**config.mk**
```make
export PLATFORM = ihp-sg13g2
export DESIGN_NAME = return_addr_stack
export DESIGN_NICKNAME = d
export VERILOG_FILES = /design/src/rtl/ras_pkg.sv /design/src/rtl/ras_regfile.sv /design/src/rtl/return_addr_stack.sv
export SDC_FILE = /design/constraint.sdc
export NUM_CORES = 1
export LEC_CHECK = 0
export BUFFER_PORTS_ARGS = -buffer_cell sg13g2_buf_2
export CAP_MARGIN = 20
export CORE_MARGIN = 24
export CORE_UTILIZATION = 30
export DETAILED_ROUTE_END_ITERATION = 8
export GPL_ROUTABILITY_DRIVEN = 0
export PLACE_DENSITY = 0.45
export SETUP_SLACK_MARGIN = 0.5
export SYNTH_ARGS = -nofsm -noshare
export SYNTH_HDL_FRONTEND = slang
export SYNTH_SLANG_ARGS = --single-unit
```
**constraint.sdc**
```tcl
create_clock -name clk -period 1.6 [get_ports clk]
set_clock_uncertainty 0.05 [all_clocks]
set_input_delay 0.24 -clock clk [delete_from_list [all_inputs] [get_ports clk]]
set_output_delay 0.24 -clock clk [all_outputs]
set_load 0.1 [all_outputs]
```
**src/rtl/ras_pkg.sv**
```systemverilog
// Shared defaults, types and state encoding for the return-address stack.
package ras_pkg;
  localparam int RAS_ADDR_WIDTH = 12;
  localparam int RAS_DEPTH      = 8;
  localparam int RAS_PTR_W      = $clog2(RAS_DEPTH);

  typedef logic [RAS_ADDR_WIDTH-1:0] ras_addr_t;
  typedef logic [RAS_PTR_W-1:0]      ras_ptr_t;

  typedef enum logic [1:0] {
    EMPTY   = 2'd0,
    PARTIAL = 2'd1,
    FULL    = 2'd2
  } ras_state_e;
endpackage

```
**src/rtl/ras_regfile.sv**
```systemverilog
// DEPTH x ADDR_WIDTH storage: one synchronous write port, one combinational read port.
module ras_regfile #(
  parameter int ADDR_WIDTH = 12,
  parameter int DEPTH      = 8
) (
  input  logic                     clk,
  input  logic                     we,
  input  logic [$clog2(DEPTH)-1:0] waddr,
  input  logic [ADDR_WIDTH-1:0]    wdata,
  input  logic [$clog2(DEPTH)-1:0] raddr,
  output logic [ADDR_WIDTH-1:0]    rdata
);
  logic [ADDR_WIDTH-1:0] mem_r [DEPTH];

  // Entry write; contents deliberately survive reset.
  always_ff @(posedge clk) begin
    if (we) begin
      mem_r[waddr] <= wdata;
    end
  end

  assign rdata = mem_r[raddr];
endmodule

```
**src/rtl/return_addr_stack.sv**
```systemverilog
// Return-address stack: push on JSB, pop on RET, top entry read combinationally.
// Build option: define RAS_WRAP_EN to make a push while full overwrite the oldest entry.
module return_addr_stack
  import ras_pkg::*;
#(
  parameter int ADDR_WIDTH = RAS_ADDR_WIDTH,
  parameter int DEPTH      = RAS_DEPTH
) (
  input  logic                     clk,
  input  logic                     rst,
  input  logic                     push,
  input  logic                     pop,
  input  logic [ADDR_WIDTH-1:0]    push_addr,
  output logic [ADDR_WIDTH-1:0]    top_addr,
  output logic [$clog2(DEPTH):0]   count,
  output logic                     empty,
  output logic                     full,
  output logic                     overflow,
  output logic                     underflow
);
  localparam int PW = $clog2(DEPTH);
  localparam int CW = PW + 1;
  localparam logic [PW-1:0] PTR_ONE  = PW'(1);
  localparam logic [CW-1:0] CNT_ZERO = CW'(0);
  localparam logic [CW-1:0] CNT_ONE  = CW'(1);
  localparam logic [CW-1:0] CNT_FULL = CW'(DEPTH);

  logic [PW-1:0]         sp_r, sp_s;
  logic [CW-1:0]         count_r, count_s;
  ras_state_e            state_r, state_s;
  logic                  overflow_r, overflow_s;
  logic                  underflow_r, underflow_s;
  logic                  we_s;
  logic [PW-1:0]         waddr_s;
  logic [PW-1:0]         top_ptr_s;
  logic [ADDR_WIDTH-1:0] rdata_s;

  assign top_ptr_s = sp_r - PTR_ONE;

  ras_regfile #(
    .ADDR_WIDTH (ADDR_WIDTH),
    .DEPTH      (DEPTH)
  ) u_regfile (
    .clk   (clk),
    .we    (we_s),
    .waddr (waddr_s),
    .wdata (push_addr),
    .raddr (top_ptr_s),
    .rdata (rdata_s)
  );

  // Push/pop/replace decode and next-state computation.
  always_comb begin
    we_s        = 1'b0;
    waddr_s     = sp_r;
    sp_s        = sp_r;
    count_s     = count_r;
    overflow_s  = overflow_r;
    underflow_s = underflow_r;
    case ({push, pop})
      2'b10: begin
        if (state_r == FULL) begin
`ifdef RAS_WRAP_EN
          we_s = 1'b1;
          sp_s = sp_r + PTR_ONE;
`else
          overflow_s = 1'b1;
`endif
        end else begin
          we_s    = 1'b1;
          sp_s    = sp_r + PTR_ONE;
          count_s = count_r + CNT_ONE;
        end
      end
      2'b01: begin
        if (state_r == EMPTY) begin
          underflow_s = 1'b1;
        end else begin
          sp_s    = sp_r - PTR_ONE;
          count_s = count_r - CNT_ONE;
        end
      end
      2'b11: begin
        // Replace the top; an empty stack has no top, so this degenerates to a push.
        we_s = 1'b1;
        if (state_r == EMPTY) begin
          sp_s    = sp_r + PTR_ONE;
          count_s = count_r + CNT_ONE;
        end else begin
          waddr_s = top_ptr_s;
        end
      end
      default: begin
        we_s = 1'b0;
      end
    endcase

    if (count_s == CNT_ZERO) begin
      state_s = EMPTY;
    end else if (count_s == CNT_FULL) begin
      state_s = FULL;
    end else begin
      state_s = PARTIAL;
    end
  end

  // Pointer, occupancy, state and sticky flag registers.
  always_ff @(posedge clk) begin
    if (rst) begin
      sp_r        <= {PW{1'b0}};
      count_r     <= CNT_ZERO;
      state_r     <= EMPTY;
      overflow_r  <= 1'b0;
      underflow_r <= 1'b0;
    end else begin
      sp_r        <= sp_s;
      count_r     <= count_s;
      state_r     <= state_s;
      overflow_r  <= overflow_s;
      underflow_r <= underflow_s;
    end
  end

  assign top_addr  = (state_r == EMPTY) ? {ADDR_WIDTH{1'b0}} : rdata_s;
  assign count     = count_r;
  assign empty     = (state_r == EMPTY);
  assign full      = (state_r == FULL);
  assign overflow  = overflow_r;
  assign underflow = underflow_r;
endmodule

```
# Word-level counts from Yosys, hierarchy flattened

Memories as Yosys holds them, arrays and structs flattened.
Cells that the tools add are included.

Flip-flop bits (word level): 11
Memory bits (writable): 96
Output and inout bits: 20
Memories kept: 1

Add/subtract/negate cells: 4
Equality and inequality tests: 7
Muxes and demuxes: 15
Reductions and logical operators: 7

Memory list:

| name            | words | bits a word | rd ports | clocked after Yosys merged registers in | wr ports | line              | text |
|---|---|---|---|---|---|---|---|
| u_regfile.mem_r | 8     | 12          | 1        | 0                                       | 1        | ras_regfile.sv:13 | `logic [ADDR_WIDTH-1:0] mem_r [DEPTH];` |

Operators by type and width:

| operator                                            | count |
|---|---|
| two-way mux 12 bit                                  | 1 |
| two-way mux 3 bit                                   | 4 |
| two-way mux 4 bit                                   | 3 |
| case mux 4 bit (3 select lines)                     | 1 |
| case mux 3 bit (3 select lines)                     | 1 |
| equality test 2 bit, second input constant          | 3 |
| adder 4 x 1 -> 4 bit, second input constant         | 1 |
| equality test 4 bit, second input constant          | 1 |
| logical NOT 4 bit                                   | 1 |
| inequality test 2 bit, second input constant        | 2 |
| AND reduction 2 bit                                 | 2 |
| subtractor 4 x 1 -> 4 bit, second input constant    | 1 |
| adder 3 x 1 -> 3 bit, second input constant         | 1 |
| two-way mux 1 bit                                   | 3 |
| AND reduction 3 bit                                 | 1 |
| nonzero test 3 bit                                  | 1 |
| subtractor 3 x 1 -> 3 bit, second input constant    | 1 |
| equality test 2 x 1 -> 1 bit, second input constant | 1 |
| logical NOT 2 bit                                   | 1 |
| two-way mux 2 bit                                   | 1 |
| case mux 1 bit (2 select lines)                     | 1 |
| OR reduction 2 bit                                  | 1 |

# Depth between registers and ports, before layout

Gate-level depths: netlist (run 1).

Word-level depth: 5
Depth in mapped cells: 10
Gate-level depth less buffers: 6

# Modules after synthesis

A second synthesis (run 1) with hierarchy kept.

Cell total of the unflattened synthesis: 343
Area total of the unflattened synthesis: 9,284.2 um^2

Modules (own cells, without submodules):

| module            | instances | cells an instance | area an instance (um^2) | sequential area each (um^2) |
|---|---|---|---|---|
| ras_regfile       | 1         | 258               | 7,990.6                 | 4,702.9 |
| return_addr_stack | 1         | 85                | 1,293.6                 | 538.9 |

# Worst setup path before layout (run 1)

Ideal clock, no wire load.

Kind: reg2out
Start: register state_r[0]
End: output top_addr[10]
Arrival time: 1.524 ns
Path slack: -0.214 ns
Cell stages (with the launch flop): 7
Path buffers: 3
Cell sequence: dfrbpq_1 buf_8 or2_2 buf_8 inv_8 buf_1 nor2_1

Cells in the longest elaborated chain, start to end: 2

Ends and longest elaborated chain:

| item                   | line                     | text |
|---|---|---|
| from (decl)            | return_addr_stack.sv:30  | `ras_state_e state_r, state_s;` |
| from (signal assigned) | return_addr_stack.sv:118 | `state_r <= state_s;` |
| logical NOT 2 bit      | n/a                      |  |
| net empty              | return_addr_stack.sv:16  | `output logic empty,` |
| two-way mux 12 bit     | return_addr_stack.sv:124 | `assign top_addr = (state_r == EMPTY) ? {ADDR_WIDTH{1'b0}} : rdata_s;` |
| to (decl)              | return_addr_stack.sv:14  | `output logic [ADDR_WIDTH-1:0] top_addr,` |

The timed path passes the listed nets, and every way through them passes these cells.

# Worst setup path in the final report (run 1)

Start: register sp_r[1]
End: output top_addr[1]

Cells in the longest elaborated chain, start to end: 3

Ends and longest elaborated chain:

| item                      | line                     | text |
|---|---|---|
| from (decl)               | return_addr_stack.sv:28  | `logic [PW-1:0] sp_r, sp_s;` |
| from (signal assigned)    | return_addr_stack.sv:110 | `sp_r <= {PW{1'b0}};` |
| from (signal assigned)    | return_addr_stack.sv:116 | `sp_r <= sp_s;` |
| subtractor 3 x 1 -> 3 bit | return_addr_stack.sv:38  | `assign top_ptr_s = sp_r - PTR_ONE;` |
| memory (8 x 12 bit)       | n/a                      |  |
| two-way mux 12 bit        | return_addr_stack.sv:124 |  |

Every way passes these cells.

==> results of run 1 <==
-- per-stage QoR --
step	worst slack [ns]	power [mW]	instance area [um^2]
finish	-0.0916	11.2	12800
global route	-0.214	11.7	12800
floorplan	0.213	7.60	10600
detailed placement	0.0272	8.56	11100
global placement	0.0333	8.53	11100
CTS	-0.135	11.2	12700
-- layer usage --
layer,vias up,track usage,share of wire
Metal5,-,0,0
Metal4,0,0,0.0053
Metal3,20,0.0830,0.46
Metal2,1594,0.116,0.53
Metal1,1941,-,-
-- power breakdown --
group          switching, mW  internal, mW  total, mW
sequential             0.390          5.18       5.57
combinational           1.45          1.76       3.21
clock                  0.804          1.58       2.38
total                   2.64          8.52       11.2
-- sequential cells by signal (all words and copies together), names as in the netlist --
register         flops
overflow             1
u_regfile.mem_r     96
state_r              2
underflow            1
count                4
sp_r                 3
-- synthesized netlist by cell type, types with 3 or more instances --
cell,number,area [um^2]
sg13g2_buf_2,8,72.6
sg13g2_nand4_1,3,32.7
sg13g2_nor2_1,27,196
sg13g2_mux4_1,3,114
sg13g2_nand3b_1,4,50.8
sg13g2_buf_1,22,160
sg13g2_nor2b_1,4,36.3
sg13g2_a21oi_1,3,27.2
sg13g2_nand3_1,15,136
sg13g2_a22oi_1,24,260
sg13g2_nor3_1,3,27.2
sg13g2_buf_8,9,212
sg13g2_nand2_1,17,123
sg13g2_o21ai_1,24,218
sg13g2_nand2b_1,3,27.2
sg13g2_mux2_1,121,2200
sg13g2_xnor2_1,4,58.1
sg13g2_inv_1,13,70.8
sg13g2_xor2_1,3,43.5
sg13g2_dfrbpq_1,107,5240
sg13g2_buf_4,3,43.5
-- logic make-up (layout without fill, tap and decap cells) --
kind of cell	count (synthesis)	in the layout
AOI/OAI and AO/OA	56	56
and+or+nand+nor	89	89
DFF	107	107
other	1	107
muxes	124	124
xor gates and xnor gates	7	7
buffers and inverters	57	160
-- critical path: stages (launching register included) --
cell	delay [ns]
sg13g2_dfrbpq_2	0.25
sg13g2_buf_1	0.12
sg13g2_buf_8	0.10
sg13g2_mux2_1	0.17
sg13g2_a22oi_1	0.09
sg13g2_o21ai_1	0.07
sg13g2_o21ai_1	0.12
sg13g2_nor2_2	0.09
sg13g2_buf_16	0.10
-- repair_timing --
item	CTS	global route
gates resized for setup	68	7
pin swaps	23	18
hold endpoints to repair	0	0
setup buffers	22	10
endpoints found under the setup margin	118	119
-- worst paths after layout --
check | from | cells past startpoint | slack [ns] | endpoint
worst max-delay path | sp_r[1] | 8 | -0.09 | top_addr[1]
worst min-delay path | rst | 2 | 0.07 | count[0]
worst max register to register | sp_r[1] | 6 | 0.25 | u_regfile.mem_r[1][5]
worst min register to register | overflow | 2 | 0.24 | overflow
-- final cells by class --
cell class | instances | area, um^2 | share of cell area
multi-input cells | 276 | 3860 | 0.303
flip-flops and latches | 107 | 5260 | 0.412
clock inverters | 5 | 27.2 | 0.00213
repair buffers | 114 | 1930 | 0.151
inverters | 14 | 88.9 | 0.00697
tie cells | 107 | 777 | 0.0608
clock buffers | 27 | 822 | 0.0644
==> impl_results.md, run 1 <==
* Power per Cell Area at between 800 and 900 nW/um^2
* Top FF cell, synth: sg13g2_dfrbpq_1
* Routed wire length on Metal4 at between 90 and 100 um
* CP max FO at 8
* DRC violations left at 0
* Share of the clock period used by the worst path after layout at 1.06
* Starting utilization of the core area at 0.310
* Distinct cells, synth at 35
* Insertion delay to the later sink of the worst-skew pair at ~0.3 ns
* Finish-stage setup viols at 12
* Number of global-route vias before repair at just under 4000
* Commonest cells after routing, fill and taps aside: 120 x sg13g2_mux2_1, 107 x sg13g2_tiehi, 99 x sg13g2_dfrbpq_1
* Post-layout instance count excluding filler cells at 650
* Setup repair after global routing missed its margin: true
* Clock tree sinks at approximately 110
* Number of filler cells placed in the layout at ~1900
* Setup TNS at -0.826 ns
* Maximum number of pins on one net before global-route repair at 17
* Horiz. Die Dim at roughly 230 um
* Final worst-path setup slack at -0.0916 ns
* Cell count after synthesis at 441
* CTS tree: done
* Number of hold violations in the final report at 0
* Y dimension of the die at 227 um
* Worst Max-Slew Pin Slew at about 0.22 ns
* Number of placed I/O pins at 36
* Fmax at between 0.5 and 0.6 GHz
* Synthesized-area fraction occupied by xor and xnor cells at 0.0105
* Leak Pwr at between 1000 and 1500 nW
* Worst IR Drop VDD at just over 9000 uV
* Slew Limit Headroom at 0.913
* IO Port Bufs at 35
* Die ar. at 51600 um^2
* Length of routed wiring on Metal2 at just under 10000 um
* Compound-gate portion of the synthesized area at 0.0596
* Total via count after detailed routing at roughly 3600
* Total iterations of the first detailed-routing run at 4
* Count of nets left with antenna violations after detail routing at 0
* Area added between synthesis and finish at 32.4%
* Class of the most critical hold timing path: input port to flip-flop
* Fin crit period at between 1.5 and 2 ns
* Commonest non-fill, non-tap cell in the layout: sg13g2_mux2_1
* Global-route wire length before repair at between 20000 and 30000 um
* NumNets Final at ~650
* Master cell of the clock root buffer: sg13g2_buf_8
* Number of hold buffers added after cts at 0
* Mux contribution to synthesized area at 0.240
* Core Region at 31100 um^2
* Final-layout worst hold slack at about 0.067 ns
* Final Routed Wirelength at about 18000 um
* Violations in the final reports: max-fanout violations, negative setup slack
* Max cap viols at 0
* Grt total ovfl at 0
* Well-tap cell count at 0
* Max-fanout violation count at 1
* Clock H-tree levels at 4
* Proportion of layout cells with a drive suffix above 1 at 0.212
* # placed instances at about 590
* GRT Util Overall at 0.0490
* Yosys warnings at 1
* Std-Cell Rows at between 40 and 50
* Share of synthesized cell area in and, or, nand and nor gates at 0.0811
* N_diodes at 0
* Maximum clock insertion buffer count at 2
* Clock-pin transition on the worst setup and hold timing paths at roughly 0.03 ns
* Largest family of logic cells by synthesized area: multiplexers
* Critical setup path kind: flip-flop to output pin
* Drt via density at ~5.5
* Final core occ at 0.410
* Sequential cell area fraction in the yosys report at 0.544
* Number of synthesized register bits at approximately 110
* Final count of pins violating max slew at 0
* Metal3 routed WL at approximately 8400 um
* Number of antenna violations at the first check in global routing at 0
* Data arrival time of the critical path at approximately 1.4 ns
* Post-synthesis area per instance at about 22 um^2
* Worst path required time at about 1.3 ns
* Routed wire per std cell at approximately 28 um
* Type of element launching the critical path: flip-flop
* Synthesized cell area at slightly below 10000 um^2
* Status: finished, violations left
* Detailed router's first-iteration violation count at about 130
* CP Capture Type: output pin
* Number of CTS-inserted buffers at 17
* Detailed-placement wirelength estimate at around 13000 um
Power figures use the tool's default switching activity.
==> run 2, diff against run 1 <==
- CORE_UTILIZATION: 30 -> 55
- PLACE_DENSITY: 0.45 -> 0.75
- SKIP_LAST_GASP: not set -> 1
- SLEW_MARGIN: not set -> 20
==> run 2 against run 1 <==
Against the previous run: the run still ends with max-fanout violations, negative setup slack unresolved; count of clock-buffer cells in the layout is 10 lower; highest routed layer unchanged; worst hold slack worse by 0.024 ns; largest cell class unchanged; sequential power hardly changed; setup slack worse by 0.043 ns; wire length is 2.3% higher.
==> impl_results.md, run 2 (synthesized netlist as in run 1, its figures left out) <==
* Status: finished, violations left
* Violations in the final reports: max-fanout violations, negative setup slack
* Post-route cell area at approximately 13000 um^2
* Final count of pins violating max slew at 0
* Type of element launching the critical path: flip-flop
* Setup repair after global routing missed its margin: true
* Final-layout worst hold slack at approximately 0.043 ns
* Grt total ovfl at 0
* Combinational cell fraction of total power at 0.327
* Critical setup path kind: flip-flop to output pin
* Proportion of power drawn by the clock network at 0.134
* N_diodes at 0
* Number of CTS-inserted buffers at 17
* CP max FO at 6
* Reg-to-reg setup timing slack at 0.14 ns
* Worst hold endpoint: sp_r[0]
* DRC violations left at 0
* Internal at between 7 and 8 mW
* Maximum clock insertion buffer count at 2
* Number of buffers and inverters on the critical path at 3
* # placed instances at between 500 and 600
* Detailed router's first-iteration violation count at between 150 and 200
* Library cell appearing most often on the critical path: sg13g2_nor2_2
* Well-tap cell count at 0
* Max-fanout violation count at 1
* Master of the slowest instance on the critical path: sg13g2_dfrbpq_2
* Global-route wire length before repair at around 28000 um
* Detailed-placement wirelength estimate at between 10000 and 15000 um
* Insertion delay to the later sink of the worst-skew pair at between 0.3 and 0.4 ns
* Starting utilization of the core area at 0.568
* Setup WS pre-CTS at ~0.13 ns
* Largest delay contributor family on the critical path: buffers and inverters
* Post-layout instance count excluding filler cells at 650
* Commonest non-fill, non-tap cell in the layout: sg13g2_mux2_1
* Maximum number of pins on one net before global-route repair at 17
* Clock-pin transition on the worst setup and hold timing paths at ~0.040 ns
* Drt via density at 5.99
* Hold Crit Depth at 2
* Die ar. at approximately 33000 um^2
* Hold Startpoint: rst
* Register containing the most flip-flops in the final layout: u_regfile.mem_r
* Worst reg2reg endpoint: u_regfile.mem_r[5][11]
* CTS tree: done
* Number of placed I/O pins at 36
* NumNets Final at roughly 660
* IO Port Bufs at 35
* Max cap viols at 0
* Fmax at approximately 0.58 GHz
* Commonest cells after routing, fill and taps aside: 120 x sg13g2_mux2_1, 107 x sg13g2_tiehi, 99 x sg13g2_dfrbpq_1
* Worst IR Drop VDD at between 20000 and 25000 uV
* Number of hold violations in the final report at 0
* Worst Max-Slew Pin Slew at between 0.2 and 0.25 ns
* Sequential cell fraction of total power at 0.539
* Number of global-route vias before repair at 3996
* Y dimension of the die at roughly 180 um
* CP Capture Type: output pin
* Net switching power at 2.56 mW
* Master cell of the clock root buffer: sg13g2_buf_4
* Post-DP Area at about 11000 um^2
* Flip-flop count of the largest register after layout at 96
* Leak Pwr at between 300 and 400 nW
* Count of nets left with antenna violations after detail routing at 0
* Core Region at between 15000 and 20000 um^2
* Crit path from: sp_r[1]
* Final worst-path setup slack at -0.135 ns
* Fin crit period at about 1.7 ns
* Finish-stage setup viols at 12
* Clock H-tree levels at 4
* Critical path, cell by cell: nor2_2 -> xnor2_1 -> buf_2 -> buf_8 -> nand3_1 -> o21ai_1 -> nor2_2 -> buf_16
* Horiz. Die Dim at 180 um
* Slew Limit Headroom at 0.910
* Class of the most critical hold timing path: input port to flip-flop
* GRT Util Overall at 0.0741
* Largest stage delay on the critical path at around 0.23 ns
* Worst path required time at around 1.3 ns
* Source of the worst register-to-register timing path: sp_r[1]
* Final Routed Wirelength at 18800 um
* Sw Share at 0.247
* Proportion of layout cells with a drive suffix above 1 at 0.226
* Routed wire per std cell at 28.9 um
* Total iterations of the first detailed-routing run at 4
* Worst reg2reg path depth at 8
* Area added between synthesis and finish at 30.3%
* Number of antenna violations at the first check in global routing at 0
* Clock tree sinks at 107
* Power per Cell Area at 827 nW/um^2
* Total via count after detailed routing at just under 4000
* Std-Cell Rows at 34
* Data arrival time of the critical path at between 1 and 1.5 ns
* Share of the clock period used by the worst path after layout at 1.08
## run 2: changes by cell type in the layout (fill, tap and decap cells not counted)
cell | before | now
sg13g2_nor2b_2 | 3 | 4
sg13g2_buf_16 | 30 | 17
sg13g2_buf_8 | 29 | 45
sg13g2_nor2b_1 | 3 | 2
sg13g2_buf_1 | 42 | 34
sg13g2_buf_4 | 7 | 11
sg13g2_buf_2 | 33 | 34
## run 2: power groups by stage
| stage | Sequential [mW] | Clock [mW] | Combinational [mW] |
|---|---|---|---|
| 3_5_place_dp | 5.62 | 0 | 2.91 |
| 4_1_cts | 5.58 | 1.43 | 3.20 |
| 2_1_floorplan | 5.52 | 0 | 2.08 |
| 5_1_grt | 5.68 | 1.53 | 3.61 |
| 6_report | 5.59 | 1.40 | 3.40 |
| 3_3_place_gp | 5.58 | 0 | 2.87 |
## run 2: worst max path at each step
| stage | to | depth (start not counted) |
|---|---|---|
| CTS | top_addr[4] | 8 |
| floorplan | top_addr[10] | 6 |
| detailed placement | top_addr[0] | 7 |
| global route | top_addr[0] | 8 |
| global placement | top_addr[8] | 8 |
| finish | top_addr[4] | 8 |
## run 2: timing repair
action,CTS,global route
setup endpoints to repair,118,124
gates cloned,0,0
hold buffers,0,0
gates resized for setup,69,29
setup buffers,27,19
pin swaps,43,28
## run 2: final cells by class
| class | instances | area (um^2) |
|---|---|---|
| sequential | 107 | 5260 |
| fill | 662 | 4400 |
| multi-input combinational | 276 | 3870 |
| timing repair buffer | 124 | 2160 |
| tie | 107 | 777 |
| clock buffer | 17 | 392 |
| inverter | 14 | 88.9 |
| clock inverter | 5 | 27.2 |
## run 2: layer usage
metal   GRT usage  up-vias  wire, um
Metal5          0        -         0
Metal4    0.00324        0       786
Metal3      0.115      110      7740
Metal2      0.187     1829     10200
Metal1          -     1952         -
## run 2: worst register-to-register path: cells and delay by family (launching register included)
kind | cells | stage delay [ns]
AND/OR/NAND/NOR | 2 | 0.36
multiplexers | 1 | 0.14
AO/OA/AOI/OAI | 1 | 0.14
buffers and inverters | 4 | 0.41
flip-flops | 1 | 0.24
## run 2: through the flow
step	utilization	TNS, ns	power (mW)
after global routing	0.741	-2.17	10.8
after detailed placement	0.656	0	8.53
final	0.741	-1.04	10.4
after floorplan	-	0	7.60
after global placement	0.656	0	8.45
after CTS	0.719	-0.726	10.2
